This design was run with a modified .lib file in place of the original IHP SG13G2 PDK's. Gate delays, capacitances and power were changed (see the excerpt below), so these are not the results of the original IHP SG13G2. The PDK's .lef, .gds and wire RC files are unchanged.

## src/rtl/dmem_arbiter_if.sv

```systemverilog
// Bus bundle between the MEM stage, the loader, the data-memory BRAM and dmem_arbiter.
// The slave modport is the arbiter's view; the master modport is the surrounding system.
interface dmem_arbiter_if #(
    parameter int ADDR_W = 15
);
    logic              core_req;
    logic              core_we;
    logic [ADDR_W-1:0] core_addr;
    logic [31:0]       core_wdata;
    logic [31:0]       core_rdata;
    logic              core_rvalid;
    logic              stall_m;
    logic              ld_req;
    logic [ADDR_W-1:0] ld_addr;
    logic [31:0]       ld_wdata;
    logic              ld_grant;
    logic              mem_en;
    logic              mem_we;
    logic [ADDR_W-1:0] mem_addr;
    logic [31:0]       mem_din;
    logic [31:0]       mem_dout;

    modport slave (
        input  core_req, core_we, core_addr, core_wdata,
        input  ld_req, ld_addr, ld_wdata, mem_dout,
        output core_rdata, core_rvalid, stall_m, ld_grant,
        output mem_en, mem_we, mem_addr, mem_din
    );

    modport master (
        output core_req, core_we, core_addr, core_wdata,
        output ld_req, ld_addr, ld_wdata, mem_dout,
        input  core_rdata, core_rvalid, stall_m, ld_grant,
        input  mem_en, mem_we, mem_addr, mem_din
    );
endinterface

```

## src/rtl/dmem_arbiter.sv

```systemverilog
// Shares the single-port data BRAM between MEM-stage loads/stores and the UART loader,
// stalls the pipeline across multi-cycle reads and bounds loader starvation.
module dmem_arbiter #(
    parameter int ADDR_W       = 15,
    parameter int RD_LAT       = 1,
    parameter int MAX_CORE_RUN = 8
) (
    input logic           clk,
    input logic           rst_n,
    dmem_arbiter_if.slave bus
);
    localparam logic [0:0] ST_IDLE    = 1'b0;
    localparam logic [0:0] ST_RD_WAIT = 1'b1;
    localparam int RUN_W = $clog2(MAX_CORE_RUN + 1);
    localparam logic [RUN_W-1:0] RUN_MAX = RUN_W'(MAX_CORE_RUN);
    localparam logic [RUN_W-1:0] RUN_ONE = RUN_W'(1);
    localparam logic [1:0] LAT_MAX = 2'(RD_LAT);

    logic [0:0]        state_r, state_nxt_s;
    logic [1:0]        lat_cnt_r, lat_nxt_s;
    logic [RUN_W-1:0]  run_cnt_r, run_nxt_s;
    logic [31:0]       rdata_r;

    logic              ld_win_s;
    logic              en_s, we_s, stall_s, grant_s, rvalid_s;
    logic [ADDR_W-1:0] addr_s;
    logic [31:0]       din_s;

    assign ld_win_s = bus.ld_req && (!bus.core_req || (run_cnt_r == RUN_MAX));

    // Arbitration, BRAM drive and next-state selection.
    always_comb begin
        state_nxt_s = state_r;
        lat_nxt_s   = lat_cnt_r;
        run_nxt_s   = run_cnt_r;
        en_s        = 1'b0;
        we_s        = 1'b0;
        addr_s      = '0;
        din_s       = 32'h0000_0000;
        stall_s     = 1'b0;
        grant_s     = 1'b0;
        rvalid_s    = 1'b0;
        case (state_r)
            ST_IDLE: begin
                if (ld_win_s) begin
                    en_s      = 1'b1;
                    we_s      = 1'b1;
                    addr_s    = bus.ld_addr;
                    din_s     = bus.ld_wdata;
                    grant_s   = 1'b1;
                    stall_s   = bus.core_req;
                    run_nxt_s = '0;
                end else if (bus.core_req) begin
                    en_s   = 1'b1;
                    we_s   = bus.core_we;
                    addr_s = bus.core_addr;
                    din_s  = bus.core_wdata;
                    // The run count only matters while the loader is actually waiting.
                    if (bus.ld_req) begin
                        run_nxt_s = (run_cnt_r == RUN_MAX) ? RUN_MAX : run_cnt_r + RUN_ONE;
                    end else begin
                        run_nxt_s = '0;
                    end
                    if (!bus.core_we) begin
                        stall_s     = 1'b1;
                        state_nxt_s = ST_RD_WAIT;
                        lat_nxt_s   = 2'd1;
                    end else begin
                        stall_s     = 1'b0;
                    end
                end else begin
                    run_nxt_s = '0;
                end
            end
            ST_RD_WAIT: begin
                addr_s = bus.core_addr;
                if (lat_cnt_r < LAT_MAX) begin
                    stall_s   = 1'b1;
                    lat_nxt_s = lat_cnt_r + 2'd1;
                end else begin
                    rvalid_s    = 1'b1;
                    state_nxt_s = ST_IDLE;
                    lat_nxt_s   = 2'd0;
                end
            end
            default: begin
                state_nxt_s = ST_IDLE;
                lat_nxt_s   = 2'd0;
                run_nxt_s   = '0;
            end
        endcase
    end

    // Outputs are forced low while reset is held, even with requests pending.
    assign bus.mem_en      = rst_n & en_s;
    assign bus.mem_we      = rst_n & we_s;
    assign bus.mem_addr    = rst_n ? addr_s : '0;
    assign bus.mem_din     = rst_n ? din_s : 32'h0000_0000;
    assign bus.ld_grant    = rst_n & grant_s;
    assign bus.stall_m     = rst_n & stall_s & bus.core_req;
    assign bus.core_rvalid = rst_n & rvalid_s;
    assign bus.core_rdata  = !rst_n ? 32'h0000_0000 : (rvalid_s ? bus.mem_dout : rdata_r);

    // FSM, latency counter and starvation counter.
    always_ff @(posedge clk or negedge rst_n) begin
        if (!rst_n) begin
            state_r   <= ST_IDLE;
            lat_cnt_r <= 2'd0;
            run_cnt_r <= '0;
        end else begin
            state_r   <= state_nxt_s;
            lat_cnt_r <= lat_nxt_s;
            run_cnt_r <= run_nxt_s;
        end
    end

    // Load data register, held until the next load completes.
    always_ff @(posedge clk or negedge rst_n) begin
        if (!rst_n) begin
            rdata_r <= 32'h0000_0000;
        end else if (rvalid_s) begin
            rdata_r <= bus.mem_dout;
        end else begin
            rdata_r <= rdata_r;
        end
    end
endmodule

```

## src/flat_wrapper.sv

```systemverilog
// flat-port wrapper written by rule: the top's interface ports become plain ports
module dmem_arbiter_flat 
#(
    parameter int ADDR_W       = 15,
    parameter int RD_LAT       = 1,
    parameter int MAX_CORE_RUN = 8
)
  (clk, rst_n, bus_core_req, bus_core_we, bus_core_addr, bus_core_wdata, bus_ld_req, bus_ld_addr, bus_ld_wdata, bus_mem_dout, bus_core_rdata, bus_core_rvalid, bus_stall_m, bus_ld_grant, bus_mem_en, bus_mem_we, bus_mem_addr, bus_mem_din);
  dmem_arbiter_if #(.ADDR_W(ADDR_W)) bus_i ();
  input logic clk;
  input logic rst_n;
  input wire logic [$bits(bus_i.core_req)-1:0] bus_core_req;
  input wire logic [$bits(bus_i.core_we)-1:0] bus_core_we;
  input wire logic [$bits(bus_i.core_addr)-1:0] bus_core_addr;
  input wire logic [$bits(bus_i.core_wdata)-1:0] bus_core_wdata;
  input wire logic [$bits(bus_i.ld_req)-1:0] bus_ld_req;
  input wire logic [$bits(bus_i.ld_addr)-1:0] bus_ld_addr;
  input wire logic [$bits(bus_i.ld_wdata)-1:0] bus_ld_wdata;
  input wire logic [$bits(bus_i.mem_dout)-1:0] bus_mem_dout;
  output wire logic [$bits(bus_i.core_rdata)-1:0] bus_core_rdata;
  output wire logic [$bits(bus_i.core_rvalid)-1:0] bus_core_rvalid;
  output wire logic [$bits(bus_i.stall_m)-1:0] bus_stall_m;
  output wire logic [$bits(bus_i.ld_grant)-1:0] bus_ld_grant;
  output wire logic [$bits(bus_i.mem_en)-1:0] bus_mem_en;
  output wire logic [$bits(bus_i.mem_we)-1:0] bus_mem_we;
  output wire logic [$bits(bus_i.mem_addr)-1:0] bus_mem_addr;
  output wire logic [$bits(bus_i.mem_din)-1:0] bus_mem_din;
  assign bus_i.core_req = bus_core_req;
  assign bus_i.core_we = bus_core_we;
  assign bus_i.core_addr = bus_core_addr;
  assign bus_i.core_wdata = bus_core_wdata;
  assign bus_i.ld_req = bus_ld_req;
  assign bus_i.ld_addr = bus_ld_addr;
  assign bus_i.ld_wdata = bus_ld_wdata;
  assign bus_i.mem_dout = bus_mem_dout;
  assign bus_core_rdata = bus_i.core_rdata;
  assign bus_core_rvalid = bus_i.core_rvalid;
  assign bus_stall_m = bus_i.stall_m;
  assign bus_ld_grant = bus_i.ld_grant;
  assign bus_mem_en = bus_i.mem_en;
  assign bus_mem_we = bus_i.mem_we;
  assign bus_mem_addr = bus_i.mem_addr;
  assign bus_mem_din = bus_i.mem_din;
  dmem_arbiter #(.ADDR_W(ADDR_W), .RD_LAT(RD_LAT), .MAX_CORE_RUN(MAX_CORE_RUN)) u_core (.clk(clk), .rst_n(rst_n), .bus(bus_i));
endmodule
```

## config.mk

```make
export PLATFORM = ihp-sg13g2
export DESIGN_NAME = dmem_arbiter_flat
export DESIGN_NICKNAME = d
export VERILOG_FILES = /design/src/rtl/dmem_arbiter_if.sv /design/src/rtl/dmem_arbiter.sv /design/src/flat_wrapper.sv
export SDC_FILE = /design/constraint.sdc
export NUM_CORES = 1
export LEC_CHECK = 0
export ABC_AREA = 1
export BUFFER_PORTS_ARGS = -buffer_cell sg13g2_buf_4
export CELL_PAD_IN_SITES_DETAIL_PLACEMENT = 0
export CELL_PAD_IN_SITES_GLOBAL_PLACEMENT = 2
export CORE_UTILIZATION = 23
export CTS_BUF_LIST = sg13g2_buf_8
export CTS_CLUSTER_DIAMETER = 40
export DETAILED_ROUTE_END_ITERATION = 6
export GPL_TIMING_DRIVEN = 0
export LIB_FILES = /design/modified/sg13g2_stdcell_typ_1p20V_25C.lib
export PLACE_DENSITY_LB_ADDON = 0.1
export SLEW_MARGIN = 20
export SYNTH_ARGS = -nofsm -noshare
export SYNTH_HDL_FRONTEND = slang
export SYNTH_SLANG_ARGS = --single-unit
```

## constraint.sdc

```tcl
create_clock -name clk -period 0.8 [get_ports clk]
set_input_delay 0.08 -clock clk [delete_from_list [all_inputs] [get_ports clk]]
set_output_delay 0.08 -clock clk [all_outputs]
set_load 0.005 [all_outputs]
```

## ihp-sg13g2_excerpts/config.mk

```make
# Excerpt of ihp-sg13g2/config.mk
# A value set with ?= is a default, which the design's own settings replace.
export DONT_USE_CELLS += \
sg13g2_lgcp_1 \
sg13g2_sighold \
sg13g2_slgcp_1 \
sg13g2_dfrbp_2
export IO_PLACER_V ?= Metal2
export IO_PLACER_H ?= Metal3
export CORE_MARGIN ?= 17.5
export PLACE_DENSITY ?= 0.65
export MIN_ROUTING_LAYER    ?= Metal2
export MAX_ROUTING_LAYER    ?= Metal5
```

## ihp-sg13g2_excerpts/tech.lef

```lef
# Excerpt of ihp-sg13g2/lef/sg13g2_tech.lef
LAYER Metal2
  TYPE ROUTING ;
  DIRECTION VERTICAL ;
  PITCH 0.48 ;
  WIDTH 0.20 ;
END Metal2
LAYER Metal3
  TYPE ROUTING ;
  DIRECTION HORIZONTAL ;
  PITCH 0.42 ;
  WIDTH 0.20 ;
END Metal3
LAYER Metal4
  TYPE ROUTING ;
  DIRECTION VERTICAL ;
  PITCH 0.48 ;
  WIDTH 0.20 ;
END Metal4
LAYER Metal5
  TYPE ROUTING ;
  DIRECTION HORIZONTAL ;
  PITCH 0.42 ;
  WIDTH 0.20 ;
END Metal5
# Excerpt of ihp-sg13g2/lef/sg13g2_stdcell.lef
SITE CoreSite
  CLASS CORE ;
  SIZE 0.48 BY 3.78 ;
END CoreSite
```

## ihp-sg13g2_excerpts/setRC.tcl

```tcl
# Excerpt of ihp-sg13g2/setRC.tcl
# kohm/um and pF/um, for estimates until the routed wires are extracted.
set_layer_rc -layer Metal2 -resistance 2.53519E-03 -capacitance 1.69121E-04
set_layer_rc -layer Metal3 -resistance 1.54329E-03 -capacitance 1.82832E-04
set_layer_rc -layer Metal4 -resistance 6.31424E-04 -capacitance 1.66454E-04
set_layer_rc -layer Metal5 -resistance 6.84051E-04 -capacitance 8.57431E-05
set_wire_rc -signal -resistance 2.07259E-03 -capacitance 1.73072E-04
set_wire_rc -clock -resistance 2.48603E-03 -capacitance 1.44812E-04
```

## ihp-sg13g2_excerpts/modified/cells.lib

```liberty
/* modified .lib (not the original values) */
/* Excerpt of the modified library that the flow read. Cells: for some kinds of gate, the type with
   the most instances after synthesis (run 1). Some cells of the worst setup path after synthesis
   (run 1) are included. Some of that path's arcs have their delay table, with only the index points
   near the path's slews and loads. The other tables are samples, cut to their first index points.
   Other cells, attributes and tables are omitted. */
/* /design/modified/sg13g2_stdcell_typ_1p20V_25C.lib (modified) */
library (sg13g2_stdcell_typ_1p20V_25C) {
  delay_model : table_lookup;
  capacitive_load_unit (1,pf);
  leakage_power_unit : "1pW";
  time_unit : "1ns";
  voltage_unit : "1V";
  nom_voltage : 1.2;
  power_lut_template (POWER_7x7ds1) {
    variable_1 : input_transition_time;
    variable_2 : total_output_net_capacitance;
  }
  lu_table_template (TIMING_DELAY_7x7ds1) {
    variable_1 : input_net_transition;
    variable_2 : total_output_net_capacitance;
  }
  power_lut_template (passive_POWER_7x1ds1) {
    variable_1 : input_transition_time;
  }
  cell (sg13g2_a21oi_1) {
    area : 9.072;
    cell_leakage_power : 162.557;
    pin (Y) {
      direction : "output";
      function : "!((A1*A2)+B1)";
      timing () {
        related_pin : "A1";
        timing_sense : negative_unate;
        timing_type : combinational;
        cell_rise (TIMING_DELAY_7x7ds1) {
          index_1 ("0.0186, 0.0966, 0.174");
          index_2 ("0.001, 0.0234");
          values ( \
            "0.0389355, 0.148323", \
            "0.0602977, 0.175264", \
            "0.0719914, 0.197915" \
          );
        }
      }
      internal_power () {
        related_pin : "B1";
        rise_power (POWER_7x7ds1) {
          index_1 ("0.0186, 0.0966");
          index_2 ("0.001, 0.0234, 0.039");
          values ( \
            "0.00213864, 0.00256534, 0.00252598", \
            "0.00208195, 0.00232801, 0.00237381" \
          );
        }
      }
    }
    pin (A1) {
      direction : "input";
      capacitance : 0.00280295;
    }
    pin (A2) {
      direction : "input";
      capacitance : 0.00283603;
    }
    pin (B1) {
      direction : "input";
      capacitance : 0.00267681;
    }
  }
  cell (sg13g2_and2_1) {
    area : 9.072;
    cell_leakage_power : 205.039;
    pin (X) {
      direction : "output";
      function : "(A*B)";
      timing () {
        related_pin : "A";
        timing_sense : positive_unate;
        timing_type : combinational;
        cell_rise (TIMING_DELAY_7x7ds1) {
          index_1 ("0.0186, 0.0966");
          index_2 ("0.001, 0.0234");
          values ( \
            "0.0464082, 0.0945574", \
            "0.068941, 0.117772" \
          );
        }
      }
    }
    pin (A) {
      direction : "input";
      capacitance : 0.00190692;
    }
    pin (B) {
      direction : "input";
      capacitance : 0.00190209;
    }
  }
  cell (sg13g2_buf_1) {
    area : 7.2576;
    cell_leakage_power : 206.293;
    pin (X) {
      direction : "output";
      function : "A";
    }
    pin (A) {
      direction : "input";
      capacitance : 0.00212759;
    }
  }
  cell (sg13g2_buf_4) {
    area : 14.5152;
    pin (X) {
      direction : "output";
      function : "A";
      timing () {
        related_pin : "A";
        timing_sense : positive_unate;
        timing_type : combinational;
        cell_fall (TIMING_DELAY_7x7ds1) {
          index_1 ("0.0186, 0.0966, 0.174");
          index_2 ("0.001, 0.0936, 0.156");
          values ( \
            "0.069938, 0.141844, 0.181506", \
            "0.111827, 0.184862, 0.2247", \
            "0.139468, 0.21484, 0.254642" \
          );
        }
      }
    }
    pin (A) {
      direction : "input";
      capacitance : 0.00348002;
    }
  }
  cell (sg13g2_buf_8) {
    area : 23.5872;
    pin (X) {
      direction : "output";
      function : "A";
      timing () {
        related_pin : "A";
        timing_sense : positive_unate;
        timing_type : combinational;
        cell_fall (TIMING_DELAY_7x7ds1) {
          index_1 ("0.0186, 0.0966");
          index_2 ("0.001, 0.1872");
          values ( \
            "0.0706057, 0.144014", \
            "0.112222, 0.186985" \
          );
        }
      }
    }
    pin (A) {
      direction : "input";
      capacitance : 0.00805183;
    }
  }
  cell (sg13g2_dfrbpq_1) {
    area : 48.9888;
    cell_leakage_power : 770.879;
    pin (Q) {
      direction : "output";
      function : "IQ";
      timing () {
        related_pin : "CLK";
        timing_sense : non_unate;
        timing_type : rising_edge;
        cell_rise (TIMING_DELAY_7x7ds1) {
          index_1 ("0.0186, 0.0966");
          index_2 ("0.001, 0.0234");
          values ( \
            "0.129739, 0.183891", \
            "0.160923, 0.215553" \
          );
        }
      }
    }
    pin (CLK) {
      direction : "input";
      capacitance : 0.00210496;
      internal_power () {
        rise_power (passive_POWER_7x1ds1) {
          index_1 ("0.0186, 0.0966");
          values ( \
            "0.0175644, 0.0169502" \
          );
        }
      }
    }
    pin (D) {
      direction : "input";
      capacitance : 0.00107891;
    }
    pin (RESET_B) {
      direction : "input";
      capacitance : 0.00386586;
    }
    ff (IQ,IQN) {
      clear : "RESET_B'";
      clocked_on : "CLK";
      next_state : "D";
    }
  }
  cell (sg13g2_inv_1) {
    area : 5.4432;
    cell_leakage_power : 151.838;
    pin (Y) {
      direction : "output";
      function : "!(A)";
    }
    pin (A) {
      direction : "input";
      capacitance : 0.0025807;
    }
  }
  cell (sg13g2_inv_2) {
    area : 7.2576;
    pin (Y) {
      direction : "output";
      function : "!(A)";
      timing () {
        related_pin : "A";
        timing_sense : negative_unate;
        timing_type : combinational;
        cell_fall (TIMING_DELAY_7x7ds1) {
          index_1 ("0.0186, 0.0966, 0.174");
          index_2 ("0.001, 0.0468");
          values ( \
            "0.0173028, 0.0716669", \
            "0.0342181, 0.117249", \
            "0.0429622, 0.15119" \
          );
        }
      }
    }
    pin (A) {
      direction : "input";
      capacitance : 0.00510739;
    }
  }
  cell (sg13g2_nand2_1) {
    area : 7.2576;
    cell_leakage_power : 190.115;
    pin (Y) {
      direction : "output";
      function : "!(A*B)";
      timing () {
        related_pin : "A";
        timing_sense : negative_unate;
        timing_type : combinational;
        cell_rise (TIMING_DELAY_7x7ds1) {
          index_1 ("0.0186, 0.0966");
          index_2 ("0.001, 0.0234");
          values ( \
            "0.0188559, 0.072094", \
            "0.0362756, 0.107496" \
          );
        }
      }
    }
    pin (A) {
      direction : "input";
      capacitance : 0.00190471;
    }
    pin (B) {
      direction : "input";
      capacitance : 0.00196556;
    }
  }
  cell (sg13g2_nor2_1) {
    area : 7.2576;
    cell_leakage_power : 132.678;
    pin (Y) {
      direction : "output";
      function : "!(A+B)";
      timing () {
        related_pin : "A";
        timing_sense : negative_unate;
        timing_type : combinational;
        cell_rise (TIMING_DELAY_7x7ds1) {
          index_1 ("0.0186, 0.0966");
          index_2 ("0.001, 0.0234");
          values ( \
            "0.0369142, 0.152167", \
            "0.0577373, 0.179555" \
          );
        }
      }
    }
    pin (A) {
      direction : "input";
      capacitance : 0.00285824;
    }
    pin (B) {
      direction : "input";
      capacitance : 0.00274392;
    }
  }
  cell (sg13g2_o21ai_1) {
    area : 9.072;
    cell_leakage_power : 255.813;
    pin (Y) {
      direction : "output";
      function : "!((A1+A2)*B1)";
      timing () {
        related_pin : "A2";
        timing_sense : negative_unate;
        timing_type : combinational;
        cell_rise (TIMING_DELAY_7x7ds1) {
          index_1 ("0.0186, 0.0966, 0.174");
          index_2 ("0.001, 0.0234");
          values ( \
            "0.0502961, 0.186073", \
            "0.0755918, 0.216713", \
            "0.0933461, 0.246644" \
          );
        }
      }
      internal_power () {
        related_pin : "B1";
        rise_power (POWER_7x7ds1) {
          index_1 ("0.0186, 0.0966");
          index_2 ("0.001, 0.0234");
          values ( \
            "0.00150174, 0.00195714", \
            "0.00136574, 0.00174785" \
          );
        }
      }
    }
    pin (A1) {
      direction : "input";
      capacitance : 0.00320297;
    }
    pin (A2) {
      direction : "input";
      capacitance : 0.00317357;
    }
    pin (B1) {
      direction : "input";
      capacitance : 0.00304915;
    }
  }
  cell (sg13g2_xor2_1) {
    area : 14.5152;
    cell_leakage_power : 269.833;
    pin (X) {
      direction : "output";
      function : "(A^B)";
      timing () {
        related_pin : "A";
        timing_sense : non_unate;
        timing_type : combinational;
        cell_rise (TIMING_DELAY_7x7ds1) {
          index_1 ("0.0186, 0.0966");
          index_2 ("0.001, 0.0234, 0.039");
          values ( \
            "0.0369975, 0.12012, 0.177051", \
            "0.0550239, 0.140973, 0.198089" \
          );
        }
      }
    }
    pin (A) {
      direction : "input";
      capacitance : 0.00482603;
    }
    pin (B) {
      direction : "input";
      capacitance : 0.00431391;
    }
  }
}
```

Results with the modified .lib:
Use of the excerpt's cells after synthesis (run 1) --
Instances and area:
- inv_1 | number 55, area of all instances 299.4 um2
- o21ai_1 | number 48, area of all instances 435.5 um2
- nor2_1 | number 44, area of all instances 319.3 um2
- a21oi_1 | number 39, area of all instances 353.8 um2
- nand2_1 | number 39, area of all instances 283.0 um2
- dfrbpq_1 | number 38, area of all instances 1861.6 um2
- buf_1 | number 15, area of all instances 108.9 um2
- buf_8 | number 6, area of all instances 141.5 um2
- buf_4 | number 3, area of all instances 43.5 um2
- inv_2 | number 2, area of all instances 14.5 um2
- xor2_1 | number 1, area of all instances 14.5 um2
- and2_1 | number 1, area of all instances 9.1 um2
- types not in the excerpt (7) | number 91, area of all instances 905.4 um2
- total | number 382, area of all instances 4790.0 um2

Worst setup path after synthesis (run 1), arc by arc --
OpenSTA, ideal clock, no wires.
Start of the path: kind reg-to-reg, clock arrival at the launching flip-flop 0.0000 ns
Arcs:
- dfrbpq_1 | timing arc CLK->Q, edges rise->rise, input slew 0.0000 ns, fanout 5, output load 0.0211 pF, arc delay 0.1707 ns, arrival at the output 0.1707 ns
- inv_2 | timing arc A->Y, edges rise->fall, input slew 0.0782 ns, fanout 7, output load 0.0188 pF, arc delay 0.0599 ns, arrival at the output 0.2306 ns
- nor2_1 | timing arc A->Y, edges fall->rise, input slew 0.0444 ns, fanout 1, output load 0.0026 pF, arc delay 0.0523 ns, arrival at the output 0.2829 ns
- inv_1 | timing arc A->Y, edges rise->fall, input slew 0.0379 ns, fanout 3, output load 0.0121 pF, arc delay 0.0539 ns, arrival at the output 0.3368 ns
- buf_8 | timing arc A->X, edges fall->fall, input slew 0.0460 ns, fanout 10, output load 0.0340 pF, arc delay 0.0983 ns, arrival at the output 0.4352 ns
- buf_4 | timing arc A->X, edges fall->fall, input slew 0.0326 ns, fanout 10, output load 0.0300 pF, arc delay 0.1000 ns, arrival at the output 0.5352 ns
- o21ai_1 | timing arc A2->Y, edges fall->rise, input slew 0.0424 ns, fanout 2, output load 0.0054 pF, arc delay 0.0852 ns, arrival at the output 0.6204 ns
- inv_1 | timing arc A->Y, edges rise->fall, input slew 0.0798 ns, fanout 1, output load 0.0011 pF, arc delay 0.0357 ns, arrival at the output 0.6561 ns
End of the path: arrival 0.6561 ns, data required time 0.7016 ns, path slack 0.0455 ns

Results with the modified .lib:
==> flow_summary.ini, run 1 <==
[run_status]
status = finished with violations
violations = setup timing

[floorplan]
die_area_um2 = 32200
core_um2 = 20100
die_h_um = 179
rows = 37
io_pins = 215
die_w_um = 179
taps = 0
initial_core_util = 0.238

[routing]
drt_wl_total_um = 18900
post-route-drc-count = 0
antenna_left = 0
dr.pass1.iters = 4
wl_metal3_um = 7630
detail_route.wl_per_cell_um = 26.7
drt_iter0_drc = 149
via_count = 3419
drt-metal2-wl_um = 11100
metal4RoutedLength_um = 139
post_drt_via_cell_ratio = 4.84

[sta]
drv_fanout = 0
fin_crit_sh = 1.55
hold_viol = 0
fin_ws_ns = -0.442
relSlewSlack = 0.911
max_freq_ghz = 0.805
hold_slack_ns = 0.0964
setup-tns-final_ns = -35.09
setup_viol = 119
drv_slew = 0
fin_skew_ns = 0.00617
rsz0062_at_grt = true
period_minus_slack_ns = 1.24
tightest_slew_ns = 0.222

[grt]
grt_antenna_before_repair = 0
grt_max_degree = 9
grt_pass1_vias = 3872
overflow = 0
grt.total_usage = 0.0783
grt_pass1_wl_um = 28000

[cts]
root_buffer = buf_8
cts_made_buffers = 9
cts.sinks = 38
cts_tree = done
clock_latency_ns = 0.19
ctsHtreeMaxLevel = 3
cts.clk_slew.worst_paths_ns = 0.03
ctsHoldBuffers = 0
max-clock-path-buffers = 2

[yosys]
syn_nets = 513
ys.flop_type = dfrbpq_1
syn_inst = 382
synth_warnings = 1
yosys.area.top_type = dfrbpq_1
synth_cell_types = 19
syn_area_per_cell_um2 = 12.5
synth_top_area_share = 0.389
synthTopCellsByCount = inv_1 (55), o21ai_1 (48), nor2_1 (44)
yosysMostFrequentCell = inv_1
synth_area_leaders = dfrbpq_1 (39%), o21ai_1 (9.1%), a21oi_1 (7.4%), nor2_1 (6.7%), nand3_1 (6.4%)
ys_ff_latch = 38
synthesis.area_um2 = 4790
seq_area_frac_synth = 0.389

[place]
dp_hpwl_um = 15100
gp_congestion = 0.568
port-buffer-count = 214

[worst_setup_path]
cp-start-kind = flip-flop
cp-end-kind = output pin
worstPathMaxFanout = 8
critPathKind = flip-flop to output pin
regToRegSetupSlack_ns = -0.25
critical_path_arrival_ns = 1.16
required_ns = 0.72

[cells_and_area]
antenna_cells = 0
nets = 838
syn_to_final_growth_pct = 118
drive_gt1_frac = 0.545

[flow_run]
maxCapViolations = 0

[hold_path]
hold_class = input pin to flip-flop

[power_and_ir_drop]
ir_drop_uv = 19500
power_density_nw_per_um2 = 1520
p_leak_uw = 1.36
p_total_uw = 15900
metrics by stage:
step / worst slack [ns] / util / std cells / instance area (µm²)
after floorplan: 0.0455 / - / 382 / 4790
after global placement: -0.497 / 0.392 / 596 / 7900
after detailed placement: -0.814 / 0.405 / 631 / 8150
after CTS: -0.467 / 0.511 / 710 / 10300
after global routing: -0.541 / 0.519 / 707 / 10500
final: -0.442 / 0.519 / 707 / 10500
registers in the layout, indices dropped and copies added, names as in the netlist:
register / cells
u_core.lat_cnt_r: 1
u_core.state_r: 1
u_core.run_cnt_r: 4
u_core.rdata_r: 32
path summary, 6_finish.rpt:
check,from,endpoint,cells past startpoint
hold / removal,bus_mem_dout[19],u_core.rdata_r[19]$_DFF_PN0_,3
setup reg to reg,u_core.run_cnt_r[3]$_DFFE_PN0N_,u_core.run_cnt_r[3]$_DFFE_PN0N_,14
hold reg to reg,u_core.lat_cnt_r[0]$_DFFE_PN0P_,u_core.lat_cnt_r[0]$_DFFE_PN0P_,2
min in group asynchronous,rst_n,u_core.rdata_r[26]$_DFF_PN0_,2
max in group asynchronous,rst_n,u_core.lat_cnt_r[0]$_DFFE_PN0P_,3
setup / recovery,u_core.run_cnt_r[0]$_DFFE_PN0N_,bus_mem_addr[7],11
critical path, cell delays in order, from the launching register on:
cell and delay, ns:
dfrbpq_2 0.16, nor2_1 0.06, nand2_2 0.05, nand2_2 0.03, nand2_2 0.05, buf_8 0.09
nor2_2 0.11, buf_8 0.13, buf_16 0.08, o21ai_1 0.06, a21oi_2 0.07, buf_8 0.09
timing repair:
item,CTS,global route
setup buffers,76,17
resized for setup,201,35
pin swaps,50,35
endpoints found under the setup margin,118,120
kinds of logic after synthesis:
logic type	after synthesis	share of synthesized area
and+or+nand+nor	158	0.270
DFF	38	0.389
buffers and inverters	85	0.134
xor gates and xnor gates	1	0.00303
AOI/OAI and AO/OA	100	0.204
layout make-up:
class,count,area [µm²]
fillers,1202,9690
repair buffers,315,4910
multi-input cells,259,2570
inverters,57,337
plain buffers,27,535
flip-flops and latches,38,1870
clock inverters,2,10.9
clock buffers,9,212
layer usage:
metal,global-route usage,share of wire
Metal5,0,0
Metal4,0,0.0074
Metal3,0.116,0.40
Metal2,0.206,0.59
where the power goes:
part | internal [µW] | switching [µW] | total, µW
Combinational | 5740 | 2210 | 7950
Clock | 1350 | 472 | 1830
Sequential | 6010 | 117 | 6120
Total | 13100 | 2800 | 15900
layout by cell type, fill, tap and decap left out, drive strengths merged:
| master | instances |
|---|---|
| a21oi | 52 |
| and2 | 1 |
| buf | 351 |
| dfrbpq | 38 |
| inv | 59 |
| nand2 | 42 |
| nand2b | 32 |
| nand3 | 34 |
| nor2 | 46 |
| nor3 | 3 |
| o21ai | 48 |
| xor2 | 1 |
Note: power is estimated with default switching activity, not from simulation.
==> run 2: changes to the inputs <==
- ABC_AREA: 1 -> 0
- CORE_UTILIZATION: 23 -> 24
- TNS_END_PERCENT: unset -> 10
Results with the modified .lib:
==> flow_summary.ini, run 2 <==
[yosys]
synth_warnings = 1
ys.flop_type = dfrbpq_1
yosysMostFrequentCell = nand3_1
syn_nets = 456
synth_top_area_share = 0.393
yosys.area.top_type = dfrbpq_1
seq_area_frac_synth = 0.393
synth_cell_types = 19
synthesis.area_um2 = 4740
synthTopCellsByCount = nand3_1 (65), dfrbpq_1 (38), a21oi_1 (37)
syn_area_per_cell_um2 = 14.6
syn_inst = 325
ys_ff_latch = 38
synth_area_leaders = dfrbpq_1 (39%), nand3_1 (12%), mux2_1 (12%), a21oi_1 (7.1%), and2_1 (6.9%)

[cts]
cts_tree = done
cts.clk_slew.worst_paths_ns = 0.03
cts.sinks = 38
ctsHoldBuffers = 0
ctsHtreeMaxLevel = 3
root_buffer = buf_8
clock_latency_ns = 0.19
cts_made_buffers = 9
max-clock-path-buffers = 2

[cells_and_area]
nets = 730
layout_commonest_cell = buf_4
design_area_um2 = 9140
drive_gt1_frac = 0.477
antenna_cells = 0
syn_to_final_growth_pct = 92.9
final_cell_mix = buf_4 (215), nand3_1 (65), buf_1 (36)
largest_reg_flops = 32
fin_util = 0.479
reg.largest.list = u_core.rdata_r: 32 flops, u_core.run_cnt_r: 4 flops
regMostFlops = u_core.rdata_r
num-fill-cells = 1149

[routing]
dr.pass1.iters = 4
post-route-drc-count = 0
metal4RoutedLength_um = 128
antenna_left = 0
detail_route.wl_per_cell_um = 29.4
drt-metal2-wl_um = 9980
drt_iter0_drc = 114
drt_wl_total_um = 17800
wl_metal3_um = 7660
via_count = 3263
post_drt_via_cell_ratio = 5.40

[worst_setup_path]
cp-start-kind = flip-flop
critical_path_arrival_ns = 1.16
critPathKind = flip-flop to output pin
timing.rr.end = u_core.rdata_r[6]$_DFF_PN0_
required_ns = 0.72
rr_worst_depth = 5
cp-end-kind = output pin
r2r-start = u_core.state_r$_DFF_PN0_
regToRegSetupSlack_ns = 0.04
worstPathMaxFanout = 8

[floorplan]
die_h_um = 176
die_w_um = 176
core_um2 = 19100
io_pins = 215
taps = 0
rows = 36
die_area_um2 = 30800
initial_core_util = 0.248

[grt]
grt_pass1_wl_um = 26000
grt_antenna_before_repair = 0
grt.total_usage = 0.0756
grt_max_degree = 9
overflow = 0
grt_pass1_vias = 3519

[power_and_ir_drop]
p_comb_frac = 0.364
power_density_nw_per_um2 = 1380
clkPwrFrac = 0.147
p_leak_uw = 1.34
p_int_uw = 10800
sequentialPowerShare = 0.489
swShare = 0.141
ir_drop_uv = 24200
switchingPower_uw = 1780

[sta]
max_freq_ghz = 0.809
relSlewSlack = 0.913
fin_crit_sh = 1.55
period_minus_slack_ns = 1.24
hold_slack_ns = 0.0689
fin_ws_ns = -0.437
fin_skew_ns = 0.00376
drv_slew = 0
setup_viol = 83
hold_viol = 0
rsz0062_at_grt = true
drv_fanout = 0
tightest_slew_ns = 0.219

[run_status]
violations = setup timing
status = finished with violations

[hold_path]
hold_end = u_core.rdata_r[9]$_DFF_PN0_
hp-start = bus_mem_dout[9]
hold_class = input pin to flip-flop
holdPathStages = 2

[place]
place_area_um2 = 8140
gp_congestion = 0.576
port-buffer-count = 214
dp_hpwl_um = 14700
place_ws_ns = -0.747

[flow_run]
maxCapViolations = 0
run 2: worst max-delay path by stage:
stage / from / end / slack, ns / depth (start not counted)
2_1_floorplan: u_core.run_cnt_r[1]$_DFFE_PN0N_ / bus_mem_addr[10] / 0.001 / 6
3_3_place_gp: u_core.run_cnt_r[1]$_DFFE_PN0N_ / bus_mem_addr[13] / -0.37 / 7
3_5_place_dp: u_core.run_cnt_r[1]$_DFFE_PN0N_ / bus_mem_addr[11] / -0.75 / 9
4_1_cts: u_core.run_cnt_r[1]$_DFFE_PN0N_ / bus_mem_addr[11] / -0.49 / 10
5_1_grt: u_core.run_cnt_r[0]$_DFFE_PN0N_ / bus_mem_addr[7] / -0.55 / 9
6_report: u_core.run_cnt_r[2]$_DFFE_PN0N_ / bus_mem_addr[6] / -0.44 / 9
run 2: cells by family after synthesis:
group           after synthesis  synth area share
simple gates                157             0.296
compound gates               61             0.119
flops                        38             0.393
buf+inv                      37            0.0693
mux                          32             0.123
run 2: power groups by stage:
stage / combinational (µW) / sequential [µW] / clock (µW)
global route: 4850 / 6210 / 1970
floorplan: 1700 / 6140 / 0
finish: 4580 / 6170 / 1850
CTS: 4490 / 6180 / 1880
detailed placement: 3950 / 6200 / 0
global placement: 3790 / 6190 / 0
run 2: repair_timing:
action                                  4_1_cts  5_1_grt
pin swaps                                     7       12
setup buffers                                 9        4
endpoints found under the setup margin      109       87
resized for setup                            78       25
run 2: routing by layer:
metal | global-route usage | up-vias | part of all wire
Metal2 | 0.192 | 1491 | 0.56
Metal3 | 0.118 | 31 | 0.43
Metal5 | 0 | - | 0
Metal1 | - | 1741 | -
Metal4 | 0 | 0 | 0.0072
run 2: worst max-delay path: stages, from the launching register on:
cell and delay, ns:
dfrbpq_2 0.16, or2_1 0.08, o21ai_1 0.09, buf_2 0.11, buf_8 0.09, and2_2 0.10
buf_8 0.10, buf_16 0.08, o21ai_1 0.06, buf_4 0.09
run 2: cell type report:
cell class,instances,area [µm²],share of cell area
timing repair buffer,265,3960,0.434
multi-input combinational,250,2610,0.285
sequential,38,1870,0.205
buffer,33,441,0.0482
clock buffer,9,212,0.0232
clock inverter,7,38.1,0.00417
inverter,2,10.9,0.00119
run 2: through the flow:
step                      TNS, ns  cells  total power (µW)
after floorplan                 0    325              7840
after detailed placement   -45.55    577             10100
after global routing       -33.75    604             13000
final                      -26.43    604             12600
after CTS                  -30.43    601             12600
after global placement     -25.25    539              9990
==> run 3: changes to the inputs <==
- PLACE_DENSITY: unset -> 0.83
- PLACE_DENSITY_LB_ADDON: 0.1 -> unset
Results with the modified .lib:
==> flow_summary.ini, run 3 (synthesis gave the netlist of run 2 again) <==
[run_status]
status = finished with violations
violations = setup timing

[power_and_ir_drop]
power_density_nw_per_um2 = 1380
ir_drop_uv = 29300
p_leak_uw = 1.34

[cts]
max-clock-path-buffers = 2
cts_made_buffers = 9
ctsHoldBuffers = 0
ctsHtreeMaxLevel = 3
cts.sinks = 38
cts.clk_slew.worst_paths_ns = 0.03
cts_tree = done
clock_latency_ns = 0.18
root_buffer = buf_8

[sta]
fin_crit_sh = 1.60
drv_fanout = 0
hold_slack_ns = 0.0729
relSlewSlack = 0.929
fin_ws_ns = -0.477
setup_viol = 83
hold_viol = 0
drv_slew = 0
fin_skew_ns = 0.00263
tightest_slew_ns = 0.179
rsz0062_at_grt = true
period_minus_slack_ns = 1.28
max_freq_ghz = 0.783

[worst_setup_path]
cp_slowest_stage_delay_ns = 0.17
crit_top_cell = buf_16
critPathKind = flip-flop to output pin
critical_path_arrival_ns = 1.20
cp-start-kind = flip-flop
required_ns = 0.72
cp_cell_sequence = nand2b_1, o21ai_1, buf_8, buf_16, buf_16, buf_16, nand4_1, o21ai_1, buf_4
cp-end-kind = output pin
cp_top_family = buffers and inverters
cp_num_buf_inv = 5
worstPathMaxFanout = 8
crit_slowest_cell = o21ai_1

[place]
place_ws_ns = -0.748
gp_congestion = 0.557
port-buffer-count = 214
place_area_um2 = 8150
dp_hpwl_um = 15100
place_inst = 578

[routing]
post-route-drc-count = 0
dr.pass1.iters = 4
antenna_left = 0
drt_iter0_drc = 136
drt_wl_total_um = 17800
via_count = 3341
post_drt_via_cell_ratio = 5.53
detail_route.wl_per_cell_um = 29.5

[grt]
grt_antenna_before_repair = 0
grt.total_usage = 0.0752
grt_pass1_wl_um = 26100
overflow = 0
grt_pass1_vias = 3552
grt_max_degree = 9

[floorplan]
die_area_um2 = 30800
die_w_um = 176
core_um2 = 19100
rows = 36
io_pins = 215
taps = 0
die_h_um = 176
initial_core_util = 0.248

[cells_and_area]
nets = 730
reg.largest.list = u_core.rdata_r: 32 flops, u_core.run_cnt_r: 4 flops
design_area_um2 = 9180
antenna_cells = 0
layout_commonest_cell = buf_4
fin_cells = 604
regMostFlops = u_core.rdata_r
drive_gt1_frac = 0.480
largest_reg_flops = 32
fin_util = 0.481
final_cell_mix = buf_4 (222), nand3_1 (65), and2_1 (35)
syn_to_final_growth_pct = 93.7

[flow_run]
maxCapViolations = 0

[hold_path]
hold_class = input pin to flip-flop
==> run 3: power by group <==
group          switching, µW  internal (µW)  total [µW]
clock                    464           1380        1850
sequential               174           6000        6170
combinational           1130           3480        4610
==> run 3: area by class of cell <==
cell class,instances,area (µm²)
fillers,1152,9890
repair buffers,264,4000
plain buffers,34,455
clock inverters,7,38.1
flip-flops and latches,38,1870
multi-input cells,250,2590
clock buffers,9,212
inverters,2,10.9
==> run 3: through the flow <==
| step | total power (µW) | TNS (ns) |
|---|---|---|
| CTS | 12600 | -30.01 |
| detailed placement | 10200 | -55.68 |
| global placement | 9980 | -24.05 |
| finish | 12600 | -28.17 |
| floorplan | 7840 | 0 |
| global route | 13100 | -34.10 |
==> run 3: path summary, 6_finish.rpt <==
path	start	end	slack, ns	cells past startpoint
worst max-delay path	u_core.run_cnt_r[0]$_DFFE_PN0N_	bus_mem_addr[11]	-0.48	9
worst min-delay path	bus_mem_dout[19]	u_core.rdata_r[19]$_DFF_PN0_	0.07	2
worst max register to register	u_core.run_cnt_r[2]$_DFFE_PN0N_	u_core.state_r$_DFF_PN0_	0.04	6
worst min register to register	u_core.rdata_r[23]$_DFF_PN0_	u_core.rdata_r[23]$_DFF_PN0_	0.25	1
max in group asynchronous	rst_n	u_core.rdata_r[16]$_DFF_PN0_	0.40	3
min in group asynchronous	rst_n	u_core.rdata_r[8]$_DFF_PN0_	0.09	1
==> run 3: per-layer routing <==
layer | GRT usage | routed length [µm]
Metal2 | 0.199 | 10100
Metal3 | 0.112 | 7390
Metal4 | 0 | 312
Metal5 | 0 | 0
==> run 3: repair_timing <==
item | 4_1_cts | 5_1_grt
setup buffers | 8 | 4
gates resized for setup | 85 | 27
endpoints found under the setup margin | 115 | 88
gates cloned | 0 | 0
pin swaps | 8 | 9
==> run 3: worst register-to-register path: cells and delay by family, from the launching register on <==
family	cells	stage delay, ns
AOI/OAI and AO/OA	1	0.05
buffers and inverters	2	0.22
and+or+nand+nor	3	0.25
DFF	1	0.16
